[config.mk]
export PLATFORM = ihp-sg13g2
export DESIGN_NAME = frame_deserializer_flat
export DESIGN_NICKNAME = d
export VERILOG_FILES = /design/src/rtl/frame_deserializer_if.sv /design/src/rtl/frame_deserializer.sv /design/src/flat_wrapper.sv
export SDC_FILE = /design/constraint.sdc
export NUM_CORES = 1
export LEC_CHECK = 0
export BUFFER_PORTS_ARGS = -buffer_cell sg13g2_buf_2
export CORE_AREA = 35 35 151 154
export CTS_CLUSTER_SIZE = 6
export DETAILED_ROUTE_END_ITERATION = 7
export DIE_AREA = 0 0 186 189
export PLACE_DENSITY = 0.73
export SYNTH_ARGS = -nofsm -noshare
export SYNTH_HDL_FRONTEND = slang
export SYNTH_SLANG_ARGS = --single-unit
[constraint.sdc]
create_clock -name clk -period 3.3 [get_ports clk]
set_input_delay 0.33 -clock clk [delete_from_list [all_inputs] [get_ports clk]]
set_output_delay 0.33 -clock clk [all_outputs]
set_load 0.01 [all_outputs]
[src/rtl/frame_deserializer_if.sv]
// Bus bundle for frame_deserializer: byte input side and parallel frame output side.
// The master modport is the link/consumer side, the slave modport is the deserializer.
interface frame_deserializer_if #(
   parameter int NUM_CHANNELS = 4
);

   logic [7:0]                  din;
   logic                        din_valid;
   logic [8*NUM_CHANNELS-1:0]   dout;
   logic                        dout_valid;
   logic                        frame_err;
   logic                        busy;
   logic [15:0]                 good_cnt;

   modport master (
      output din,
      output din_valid,
      input  dout,
      input  dout_valid,
      input  frame_err,
      input  busy,
      input  good_cnt
   );

   modport slave (
      input  din,
      input  din_valid,
      output dout,
      output dout_valid,
      output frame_err,
      output busy,
      output good_cnt
   );

endinterface

[src/rtl/frame_deserializer.sv]
// frame_deserializer: receive side of the 8-bit framed channel link.
// Frame format is HEADER, NUM_CHANNELS data bytes, FOOTER. The block hunts for
// HEADER, gathers the data bytes into a shadow buffer, checks FOOTER and then
// publishes the whole frame on dout with a one-cycle dout_valid strobe.
// Optional feature macro: FRAME_TIMEOUT_EN enables an idle-gap timeout of
// TIMEOUT_CYCLES cycles while a frame is in progress.
module frame_deserializer #(
   parameter logic [7:0] HEADER         = 8'hAA,
   parameter logic [7:0] FOOTER         = 8'hFF,
   parameter int         NUM_CHANNELS   = 4,
   parameter int         TIMEOUT_CYCLES = 256
) (
   input  logic                 clk,
   input  logic                 rst_n,
   frame_deserializer_if.slave  bus
);

   localparam int CW = $clog2(NUM_CHANNELS + 1);
   localparam int DW = 8 * NUM_CHANNELS;

   typedef enum logic [1:0] {
      ST_HUNT,
      ST_DATA,
      ST_FOOTER
   } state_t;

   // Reject parameter values that would give a meaningless frame or timeout.
   if (NUM_CHANNELS < 1 || TIMEOUT_CYCLES < 1) begin : g_param_check
      $error("frame_deserializer: NUM_CHANNELS and TIMEOUT_CYCLES must be >= 1");
   end

   state_t          state, state_n;
   logic [CW-1:0]   ch, ch_n;
   logic [DW-1:0]   shadow, shadow_n;
   logic [DW-1:0]   dout_n;
   logic            dout_valid_n;
   logic            frame_err_n;
   logic            busy_n;
   logic [15:0]     good_cnt_n;
   logic            timeout_hit;

`ifdef FRAME_TIMEOUT_EN
   localparam int GW = $clog2(TIMEOUT_CYCLES + 1);

   logic [GW-1:0]   gap_cnt;

   // The gap counter only advances on idle cycles inside a frame; any byte or a
   // return to HUNT clears it so each frame gets a fresh idle allowance.
   always_ff @(posedge clk or negedge rst_n) begin
      if (!rst_n) begin
         gap_cnt <= '0;
      end else if (state_n == ST_HUNT || bus.din_valid) begin
         gap_cnt <= '0;
      end else begin
         gap_cnt <= gap_cnt + GW'(1);
      end
   end

   // This idle cycle is the TIMEOUT_CYCLES-th consecutive one inside a frame.
   assign timeout_hit = (state != ST_HUNT) && !bus.din_valid &&
                        (gap_cnt == GW'(TIMEOUT_CYCLES - 1));
`else
   // Without the timeout a partial frame may wait forever for its next byte.
   assign timeout_hit = 1'b0;
`endif

   // State, buffer and every output are registered so downstream logic sees clean pulses.
   always_ff @(posedge clk or negedge rst_n) begin
      if (!rst_n) begin
         state          <= ST_HUNT;
         ch             <= '0;
         shadow         <= '0;
         bus.dout       <= '0;
         bus.dout_valid <= 1'b0;
         bus.frame_err  <= 1'b0;
         bus.busy       <= 1'b0;
         bus.good_cnt   <= '0;
      end else begin
         state          <= state_n;
         ch             <= ch_n;
         shadow         <= shadow_n;
         bus.dout       <= dout_n;
         bus.dout_valid <= dout_valid_n;
         bus.frame_err  <= frame_err_n;
         bus.busy       <= busy_n;
         bus.good_cnt   <= good_cnt_n;
      end
   end

   // Next-state and next-output decode; only valid bytes move the machine, idle cycles hold it.
   always_comb begin
      state_n      = state;
      ch_n         = ch;
      shadow_n     = shadow;
      dout_n       = bus.dout;
      dout_valid_n = 1'b0;
      frame_err_n  = 1'b0;
      good_cnt_n   = bus.good_cnt;

      if (bus.din_valid) begin
         case (state)
            ST_HUNT: begin
               if (bus.din == HEADER) begin
                  state_n = ST_DATA;
                  ch_n    = '0;
               end
            end

            ST_DATA: begin
               // Data bytes are stored as-is; HEADER/FOOTER values are legal payload.
               shadow_n[8*int'(ch) +: 8] = bus.din;
               ch_n = ch + CW'(1);
               if (ch == CW'(NUM_CHANNELS - 1)) begin
                  state_n = ST_FOOTER;
               end
            end

            ST_FOOTER: begin
               if (bus.din == FOOTER) begin
                  dout_n       = shadow;
                  dout_valid_n = 1'b1;
                  good_cnt_n   = bus.good_cnt + 16'd1;
                  state_n      = ST_HUNT;
               end else if (bus.din == HEADER) begin
                  // A header where the footer belongs most likely starts a new
                  // frame, so restart collection immediately instead of hunting.
                  frame_err_n = 1'b1;
                  state_n     = ST_DATA;
                  ch_n        = '0;
               end else begin
                  frame_err_n = 1'b1;
                  state_n     = ST_HUNT;
               end
            end

            default: begin
               state_n = ST_HUNT;
            end
         endcase
      end else if (timeout_hit) begin
         frame_err_n = 1'b1;
         state_n     = ST_HUNT;
         ch_n        = '0;
      end

      busy_n = (state_n != ST_HUNT);
   end

endmodule

[src/flat_wrapper.sv]
// flat-port wrapper written by rule: the top's interface ports become plain ports
module frame_deserializer_flat 
#(
   parameter logic [7:0] HEADER         = 8'hAA,
   parameter logic [7:0] FOOTER         = 8'hFF,
   parameter int         NUM_CHANNELS   = 4,
   parameter int         TIMEOUT_CYCLES = 256
)
  (clk, rst_n, bus_din, bus_din_valid, bus_dout, bus_dout_valid, bus_frame_err, bus_busy, bus_good_cnt);
  frame_deserializer_if #(.NUM_CHANNELS(NUM_CHANNELS)) bus_i ();
  input  logic clk;
  input  logic rst_n;
  input wire logic [$bits(bus_i.din)-1:0] bus_din;
  input wire logic [$bits(bus_i.din_valid)-1:0] bus_din_valid;
  output wire logic [$bits(bus_i.dout)-1:0] bus_dout;
  output wire logic [$bits(bus_i.dout_valid)-1:0] bus_dout_valid;
  output wire logic [$bits(bus_i.frame_err)-1:0] bus_frame_err;
  output wire logic [$bits(bus_i.busy)-1:0] bus_busy;
  output wire logic [$bits(bus_i.good_cnt)-1:0] bus_good_cnt;
  assign bus_i.din = bus_din;
  assign bus_i.din_valid = bus_din_valid;
  assign bus_dout = bus_i.dout;
  assign bus_dout_valid = bus_i.dout_valid;
  assign bus_frame_err = bus_i.frame_err;
  assign bus_busy = bus_i.busy;
  assign bus_good_cnt = bus_i.good_cnt;
  frame_deserializer #(.HEADER(HEADER), .FOOTER(FOOTER), .NUM_CHANNELS(NUM_CHANNELS), .TIMEOUT_CYCLES(TIMEOUT_CYCLES)) u_core (.clk(clk), .rst_n(rst_n), .bus(bus_i));
endmodule
==> impl_metrics.json, run 1 <==
{
  "outcome": "complete, but fails checks",
  "violations": "max-fanout violations",
  "ys_seq_elements": 88,
  "die_area_sq_um": 35200,
  "critPathMaxStageDelay_ns": 0.64,
  "numClockSinks": 88,
  "max-slew-margin-rel_pct": 70.7,
  "critical_path_class": "flop to flop",
  "htreeDepth": 4,
  "synth_area_leaders": "dfrbpq_1, mux2_1, xnor2_1, buf_8, nand4_1",
  "synth_cell_types": 25,
  "clock_latency_ns": 0.33,
  "grt_pass1_vias": 2312,
  "ctsResizeCount": 0,
  "place.gp.congestion": 0.516,
  "mostFrequentLayoutCell": "dfrbpq_1",
  "startpoint_type": "flop",
  "hpwl_mm": 8.65,
  "ir_drop_v": 0.00313,
  "synth_largest_area_cell": "dfrbpq_1",
  "period_share_pct": 44.6,
  "p_comb_share_pct": 8.7,
  "slew_violations": 0,
  "drc": 0,
  "netlist_instances": 242,
  "initial_core_util_pct": 49.7,
  "wl_per_cell_um": 32.2,
  "die_h_um": 189,
  "cts_hold_buf": 0,
  "finalSetupTns_ns": 0,
  "fmax_mhz": 680,
  "cts_buffers": 17,
  "core_region_area_sq_um": 13100,
  "synthesis.area_sq_um": 6510,
  "grt_max_degree": 17,
  "seq_area_frac_synth_pct": 66.2,
  "finalInstanceArea_sq_um": 7530,
  "p_int_mw": 2.26,
  "ant_nets": 0,
  "layout-drive-gt1-share_pct": 24.1,
  "tap_cells": 0,
  "final_util_pct": 57.4,
  "rows": 30,
  "grt_pass1_wl_mm": 16.3,
  "max_cap_violations": 0,
  "slowest_stage": "nand4_1",
  "first_pass_iters": 4,
  "cts_setup_buffers": 0,
  "grt_setup_unrepaired": "no",
  "grtUsageTotal_pct": 4.24,
  "clock_tree.root_cell": "buf_4",
  "wirelength_mm": 11.1,
  "clk_pin_slew_worst_paths_ns": 0.04,
  "p_seq_share_pct": 67.7,
  "drv_fanout": 1,
  "yosys.area.top_type_share_pct": 66.2,
  "cp_data_arrival_time_ns": 1.68,
  "total_power_mw": 2.69,
  "cts_tree": "done",
  "hold_viol": 0,
  "p_clk_share_pct": 23.5,
  "path_delay_family": "simple AND/OR/NAND/NOR gates",
  "worst_pin_slew_ns": 0.733,
  "post-route-min-period_ns": 1.47,
  "yosys_most_used_dff": "dfrbpq_1",
  "grt_overflow": 0,
  "cp_max_fo": 8,
  "p_per_area_nw_per_um2": 357,
  "via_per_inst": 6.06,
  "fin_worst_skew_ns": 0.00294,
  "dr_total_vias": 2086,
  "drt_iter0_drc": 77,
  "nets": 349,
  "hp-class": "primary input to flop",
  "finalSetupViolations": 0,
  "syn_avg_cell_area_sq_um": 26.9,
  "critPathCaptureType": "flop",
  "leakagePower_nw": 399,
  "clockBufferDepth": 2,
  "crit_buf_inv": 1,
  "placed_area_sq_um": 7090,
  "swShare_pct": 16.0,
  "cp_cell_sequence": "buf_1, nor2b_1, nand4_1, mux2_1",
  "final_cell_mix": "dfrbpq_1, mux2_1, buf_2, buf_1, buf_8",
  "synth_nets": 253,
  "yosysWarnings": 1,
  "diodes": 0,
  "antenna_found_initial": 0,
  "crit_required_ns": 3.51,
  "switching_power_uw": 431,
  "syn_to_final_growth_pct": 15.6,
  "die_w_um": 186,
  "port_buffers": 61,
  "io_pins": 62
}
## power groups by stage
stage | clock network (mW) | registers [mW] | logic [mW]
floorplan | 0 | 1.81 | 0.183
CTS | 0.643 | 1.83 | 0.238
global route | 0.680 | 1.84 | 0.257
finish | 0.633 | 1.82 | 0.235
global placement | 0 | 1.84 | 0.231
detailed placement | 0 | 1.84 | 0.235
## per-stage QoR
stage | hold slack, ns | instances | setup slack [ns]
after floorplan | 0.285 | 242 | 2.13
after global placement | 0.269 | 319 | 1.67
after detailed placement | 0.270 | 319 | 1.56
after CTS | 0.209 | 344 | 1.76
after global routing | 0.199 | 344 | 1.73
final | 0.217 | 344 | 1.83
## flip-flops by register name, indices dropped and copies added, names as in the netlist
signal / flops
u_core.shadow: 32
u_core.bus.frame_err: 1
u_core.bus.dout: 32
u_core.bus.dout_valid: 1
u_core.bus.busy: 1
u_core.bus.good_cnt: 16
u_core.ch: 3
u_core.state: 2
## final timing paths
kind,from,end,slack (ns),cells past startpoint
min in group asynchronous,rst_n,u_core.bus.good_cnt[7],0.23,1
max in group asynchronous,rst_n,u_core.bus.dout[20],2.33,4
max reg2reg,u_core.state[1],u_core.shadow[15],1.83,4
min,bus_din[1],u_core.shadow[9],0.22,2
max,u_core.state[1],u_core.shadow[15],1.83,4
min reg2reg,u_core.bus.good_cnt[15],u_core.bus.good_cnt[15],0.28,1
## worst reg2reg max path: stages (launching register included)
cell	delay, ns
dfrbpq_1	0.18
buf_1	0.13
nor2b_1	0.14
nand4_1	0.64
mux2_1	0.27
## cell usage after synthesis, types with 2 or more instances
master,n
a21o_1,6
nand2_1,7
buf_8,5
inv_1,6
nor2_1,4
a21oi_1,3
nor3_2,4
and4_1,2
dfrbpq_1,88
and2_1,3
nand4_1,10
mux2_1,65
buf_1,2
o21ai_1,4
nand3_1,5
nor4_1,2
nor2b_1,3
xor2_1,2
xnor2_1,14
nand2b_1,2
## per-layer routing
layer	vias to the layer above	wire length, um	GRT usage [%]
Metal5	-	0	0
Metal4	0	73	0
Metal3	18	5190	7.37
Metal2	942	5820	9.80
Metal1	1126	-	-
## cell type report
type | count | area [sq um]
Clock inverter | 8 | 43.5
Inverter | 6 | 32.7
Multi-Input combinational cell | 140 | 2020
Fill cell | 656 | 5590
Timing Repair Buffer | 85 | 728
Sequential cell | 88 | 4310
Clock buffer | 17 | 392
## cells by family (layout without fill, tap and decap cells)
group / Yosys count / after routing / share of synthesized area [%]
compound gates: 13 / 13 / 2.14
xor+xnor: 16 / 16 / 3.57
mux: 65 / 65 / 18.1
buf+inv: 14 / 116 / 2.76
simple gates: 46 / 46 / 7.24
flops: 88 / 88 / 66.2
Note: power is estimated with default switching activity, not from simulation.
==> inputs of run 2 (changes only) <==
==> constraint.sdc (replaced) <==
create_clock -name clk -period 1.5 [get_ports clk]
set_input_delay 0.15 -clock clk [delete_from_list [all_inputs] [get_ports clk]]
set_output_delay 0.15 -clock clk [all_outputs]
set_load 0.01 [all_outputs]
==> run 2 against run 1 <==
  * The flow still finishes with violations (max-fanout violations)
  * Highest routed layer unchanged
  * Final cell count is 2.6% higher
  * Non-clock buffer count is 9 higher
  * Maximum frequency is 21% higher
  * Largest power group unchanged
  * Total power is 120% higher
  * Clock skew hardly changed
  * Clock power is 120% higher
  * Global-route usage is 0.063 points higher
  * Setup slack worse by 1.5 ns
  * Design area is 1.1% higher
  * Die area stayed put
==> impl_metrics.json, run 2 (same netlist as run 1, synthesis figures left out) <==
{
  "outcome": "complete, but fails checks",
  "violations": "max-fanout violations",
  "grt_max_degree": 17,
  "period_share_pct": 80.7,
  "place.gp.congestion": 0.514,
  "multiInputGateArea_sq_um": 2020,
  "port_buffers": 61,
  "fillCellCount": 642,
  "cp_data_arrival_time_ns": 1.43,
  "drc": 0,
  "fmax_mhz": 826,
  "first_pass_iters": 4,
  "cts_setup_buffers": 0,
  "holdWs_ns": 0.0388,
  "die_h_um": 189,
  "drt_iter0_drc": 52,
  "max-slew-margin-rel_pct": 89.0,
  "ctsResizeCount": 0,
  "ir_drop_v": 0.0117,
  "critPathCaptureType": "flop",
  "drv_fanout": 1,
  "grt_pass1_vias": 2352,
  "max_cap_violations": 0,
  "cts_buffers": 17,
  "hpwl_mm": 8.73,
  "mostFrequentLayoutCell": "dfrbpq_1",
  "clock_tree.root_cell": "buf_4",
  "wl_per_cell_um": 31.6,
  "finalSetupTns_ns": 0,
  "ff_latch_area_sq_um": 4310,
  "clock_latency_ns": 0.33,
  "initial_core_util_pct": 49.7,
  "numClockSinks": 88,
  "clockBufferDepth": 2,
  "clk_pin_slew_worst_paths_ns": 0.04,
  "tap_cells": 0,
  "critical_path_class": "flop to flop",
  "layout_setup_ws_ns": 0.289,
  "cp_max_fo": 8,
  "post-route-min-period_ns": 1.21,
  "nets": 358,
  "p_per_area_nw_per_um2": 781,
  "fin_worst_skew_ns": 0.00270,
  "top_regs": "u_core.bus.dout x32, u_core.shadow x32, u_core.bus.good_cnt x16",
  "hold_viol": 0,
  "worst_pin_slew_ns": 0.275,
  "ant_nets": 0,
  "grt_setup_unrepaired": "no",
  "grt_pass1_wl_mm": 16.6,
  "grtUsageTotal_pct": 4.31,
  "die_area_sq_um": 35200,
  "cts_tree": "done",
  "via_per_inst": 6.05,
  "htreeDepth": 4,
  "rows": 30,
  "layout-drive-gt1-share_pct": 25.8,
  "syn_to_final_growth_pct": 16.8,
  "slew_violations": 0,
  "cts_hold_buf": 0,
  "startpoint_type": "flop",
  "final_cell_mix": "dfrbpq_1, buf_2, mux2_1, buf_1, buf_8",
  "io_pins": 62,
  "final_util_pct": 58.0,
  "total_power_mw": 5.94,
  "antenna_found_initial": 0,
  "leakagePower_nw": 398,
  "core_region_area_sq_um": 13100,
  "r2r.worst_path.cells": 5,
  "crit_required_ns": 1.72,
  "diodes": 0,
  "grt_overflow": 0,
  "die_w_um": 186,
  "hp-class": "primary input to async pin",
  "finalSetupViolations": 0,
  "wirelength_mm": 11.2,
  "dp_slack_ns": 0.195,
  "dr_total_vias": 2137
}
==> run 2: changes by cell type in the layout (fill, tap and decap cells not counted) <==
cell   previous run  this run
buf_1            24        25
buf_2            61        69
==> run 2: critical path, cell delays in order, from the launching register on <==
cell	delay, ns
dfrbpq_1	0.19
nand3b_1	0.18
nor3_2	0.17
buf_2	0.15
buf_1	0.21
mux2_1	0.21
==> run 2: layout make-up <==
class / count / share of cell area [%]
Clock buffer: 17 / 5.15
Sequential cell: 88 / 56.7
Timing Repair Buffer: 94 / 10.6
Inverter: 6 / 0.429
Clock inverter: 8 / 0.572
Multi-Input combinational cell: 140 / 26.6
==> run 2: final timing paths <==
kind                                         startpoint                      end  slack [ns]
worst max-delay path                    u_core.state[0]      u_core.bus.dout[15]        0.29
worst min-delay path                              rst_n   u_core.bus.good_cnt[9]        0.04
worst max register to register          u_core.state[0]      u_core.bus.dout[15]        0.29
worst min register to register  u_core.bus.good_cnt[15]  u_core.bus.good_cnt[15]        0.28
max in group asynchronous                         rst_n        u_core.shadow[15]        1.00
min in group clk                             bus_din[5]        u_core.shadow[29]        0.04
==> run 2: layer usage <==
layer	GRT usage, %	wire [um]	vias up
Metal2	10.1	5890	989
Metal4	0	42	0
Metal1	-	-	1142
Metal3	7.35	5240	6
Metal5	0	0	-
==> run 2: metrics by stage <==
stage,cell area (sq um),std cells
finish,7610,353
global route,7610,353
CTS,7610,353
detailed placement,7170,328
global placement,7170,328
floorplan,6510,242
==> run 2: power breakdown <==
part           internal, mW  switching [mW]
logic                 0.315           0.210
clock network         0.820           0.575
registers              3.84           0.180
==> inputs of run 3 (changes only) <==
==> constraint.sdc (replaced) <==
create_clock -name clk -period 1.2 [get_ports clk]
set_input_delay 0.12 -clock clk [delete_from_list [all_inputs] [get_ports clk]]
set_output_delay 0.12 -clock clk [all_outputs]
set_load 0.01 [all_outputs]
==> run 3 against run 2 <==
  * The flow still finishes with violations (max-fanout violations)
  * Utilization up 1.6 points
  * Global-route usage up 0.12 points
  * Setup slack worse by 0.20 ns
  * Register-to-register slack worse by 0.20 ns
  * Routed wire length up 2.6%
  * Clock skew up 0.0031 ns
  * Critical path type unchanged
  * Critical endpoint is now u_core.bus.dout[29]
  * Largest cell class unchanged
  * Largest power group unchanged
==> impl_metrics.json, run 3 (same netlist as run 1, synthesis figures left out) <==
{
  "outcome": "complete, but fails checks",
  "violations": "max-fanout violations",
  "r2r_start": "u_core.state[0]",
  "place.gp.congestion": 0.510,
  "grt.metal3_usage_pct": 7.41,
  "p_per_area_nw_per_um2": 949,
  "grt_setup_unrepaired": "no",
  "first_pass_iters": 4,
  "critPathMaxStageDelay_ns": 0.19,
  "htreeDepth": 4,
  "drt_iter0_drc": 53,
  "post-route-min-period_ns": 1.11,
  "hold_viol": 0,
  "via_per_inst": 5.99,
  "startpoint": "u_core.state[0]",
  "rows": 30,
  "drc": 0,
  "critPathCaptureType": "flop",
  "startpoint_type": "flop",
  "r2r.worst_path.cells": 5,
  "layout-drive-gt1-share_pct": 26.9,
  "hp-class": "primary input to flop",
  "clockBufferDepth": 2,
  "leakagePower_nw": 389,
  "fin_worst_skew_ns": 0.00583,
  "fmax_mhz": 899,
  "io_pins": 62,
  "grt_use_metal2_pct": 10.5,
  "final_cells": 368,
  "top_regs": "u_core.bus.dout x32, u_core.shadow x32, u_core.bus.good_cnt x16",
  "grt_pass1_wl_mm": 17.1,
  "final_util_pct": 59.6,
  "cp_max_fo": 8,
  "critical_path_class": "flop to flop",
  "rr_endpoint": "u_core.bus.dout[29]",
  "grtUsageTotal_pct": 4.42,
  "slew_violations": 0,
  "dr_total_vias": 2205,
  "mostFrequentLayoutCell": "dfrbpq_1",
  "cts_buffers": 17,
  "grt_overflow": 0,
  "port_buffers": 61,
  "die_area_sq_um": 35200,
  "slowest_stage": "nor3_2",
  "top_usage_layer": "Metal2",
  "syn_to_final_growth_pct": 20.1,
  "core_region_area_sq_um": 13100,
  "max_cap_violations": 0,
  "tap_cells": 0,
  "drv_fanout": 1,
  "clock_tree.root_cell": "buf_4",
  "final_cell_mix": "dfrbpq_1, buf_2, mux2_1, buf_1, buf_8",
  "die_w_um": 186,
  "wl_per_cell_um": 31.1,
  "nets": 373,
  "grt_max_degree": 17,
  "initial_core_util_pct": 49.7,
  "finalInstanceArea_sq_um": 7820,
  "ir_drop_v": 0.0109,
  "r2r_setup_slack_ns": 0.09,
  "clk_pin_slew_worst_paths_ns": 0.04,
  "antenna_found_initial": 0,
  "grt_pass1_vias": 2452,
  "crit_required_ns": 1.41,
  "hpwl_mm": 9.16,
  "ant_nets": 0,
  "die_h_um": 189,
  "period_share_pct": 92.7,
  "finalSetupViolations": 0,
  "placed_area_sq_um": 7340,
  "cts_hold_buf": 0,
  "use_metal4_pct": 0,
  "cts_tree": "done",
  "cp_cell_sequence": "nand3b_1, nor3_2, buf_2, buf_4, mux2_1",
  "worst_pin_slew_ns": 0.238,
  "numClockSinks": 88,
  "max-slew-margin-rel_pct": 90.5,
  "diodes": 0,
  "wirelength_mm": 11.5,
  "placed_cells": 341,
  "cp_data_arrival_time_ns": 1.33,
  "holdWs_ns": 0.0243,
  "clock_latency_ns": 0.34,
  "crit_path_end": "u_core.bus.dout[29]"
}
==> run 3: how the worst min path moves through the flow <==
stage / from / endpoint / slack (ns) / depth (start not counted)
3_3_place_gp: u_core.bus.good_cnt[15] / u_core.bus.good_cnt[15] / 0.27 / 1
3_5_place_dp: u_core.bus.good_cnt[3] / u_core.bus.good_cnt[3] / 0.28 / 1
4_1_cts: bus_din[4] / u_core.shadow[4] / 0.01 / 2
6_report: bus_din[4] / u_core.shadow[4] / 0.02 / 2
5_1_grt: bus_din[4] / u_core.shadow[12] / 0.01 / 2
2_1_floorplan: rst_n / u_core.bus.busy / 0.22 / 0
==> run 3: metrics by stage <==
stage	setup slack [ns]	setup TNS (ns)	power, mW
global placement	0.0303	0	5.70
finish	0.0881	0	7.42
global route	0.00504	0	7.67
detailed placement	-0.0149	-0.0284	5.73
floorplan	0.145	0	5.49
CTS	0.0243	0	7.47
==> run 3: layout make-up <==
class,instances,area (sq um)
Timing Repair Buffer,109,1020
Fill cell,635,5300
Clock inverter,8,43.5
Inverter,6,32.7
Multi-Input combinational cell,140,2020
Clock buffer,17,392
Sequential cell,88,4310
==> run 3: timing repair <==
action                                  4_1_cts  5_1_grt
endpoints found under the setup margin        0        6
setup buffers                                 0        2
endpoints found under the hold margin         0        0
resized for setup                             0        3
==> run 3: power by group <==
part,internal [mW],switching (mW),total (mW)
logic,0.403,0.251,0.655
registers,4.80,0.227,5.03
clock network,1.02,0.712,1.74
==> run 3: critical path: cells and delay by family, from the launching register on <==
family,cells,cell delay [ns]
buf+inv,2,0.30
simple gates,2,0.34
flops,1,0.18
mux,1,0.17
==> run 3: metal layers <==
layer,part of all wire (%),up-vias,wire [um]
Metal2,53,1010,6130
Metal4,0.47,0,54
Metal1,-,1182,-
Metal3,46,13,5280
Metal5,0,-,0
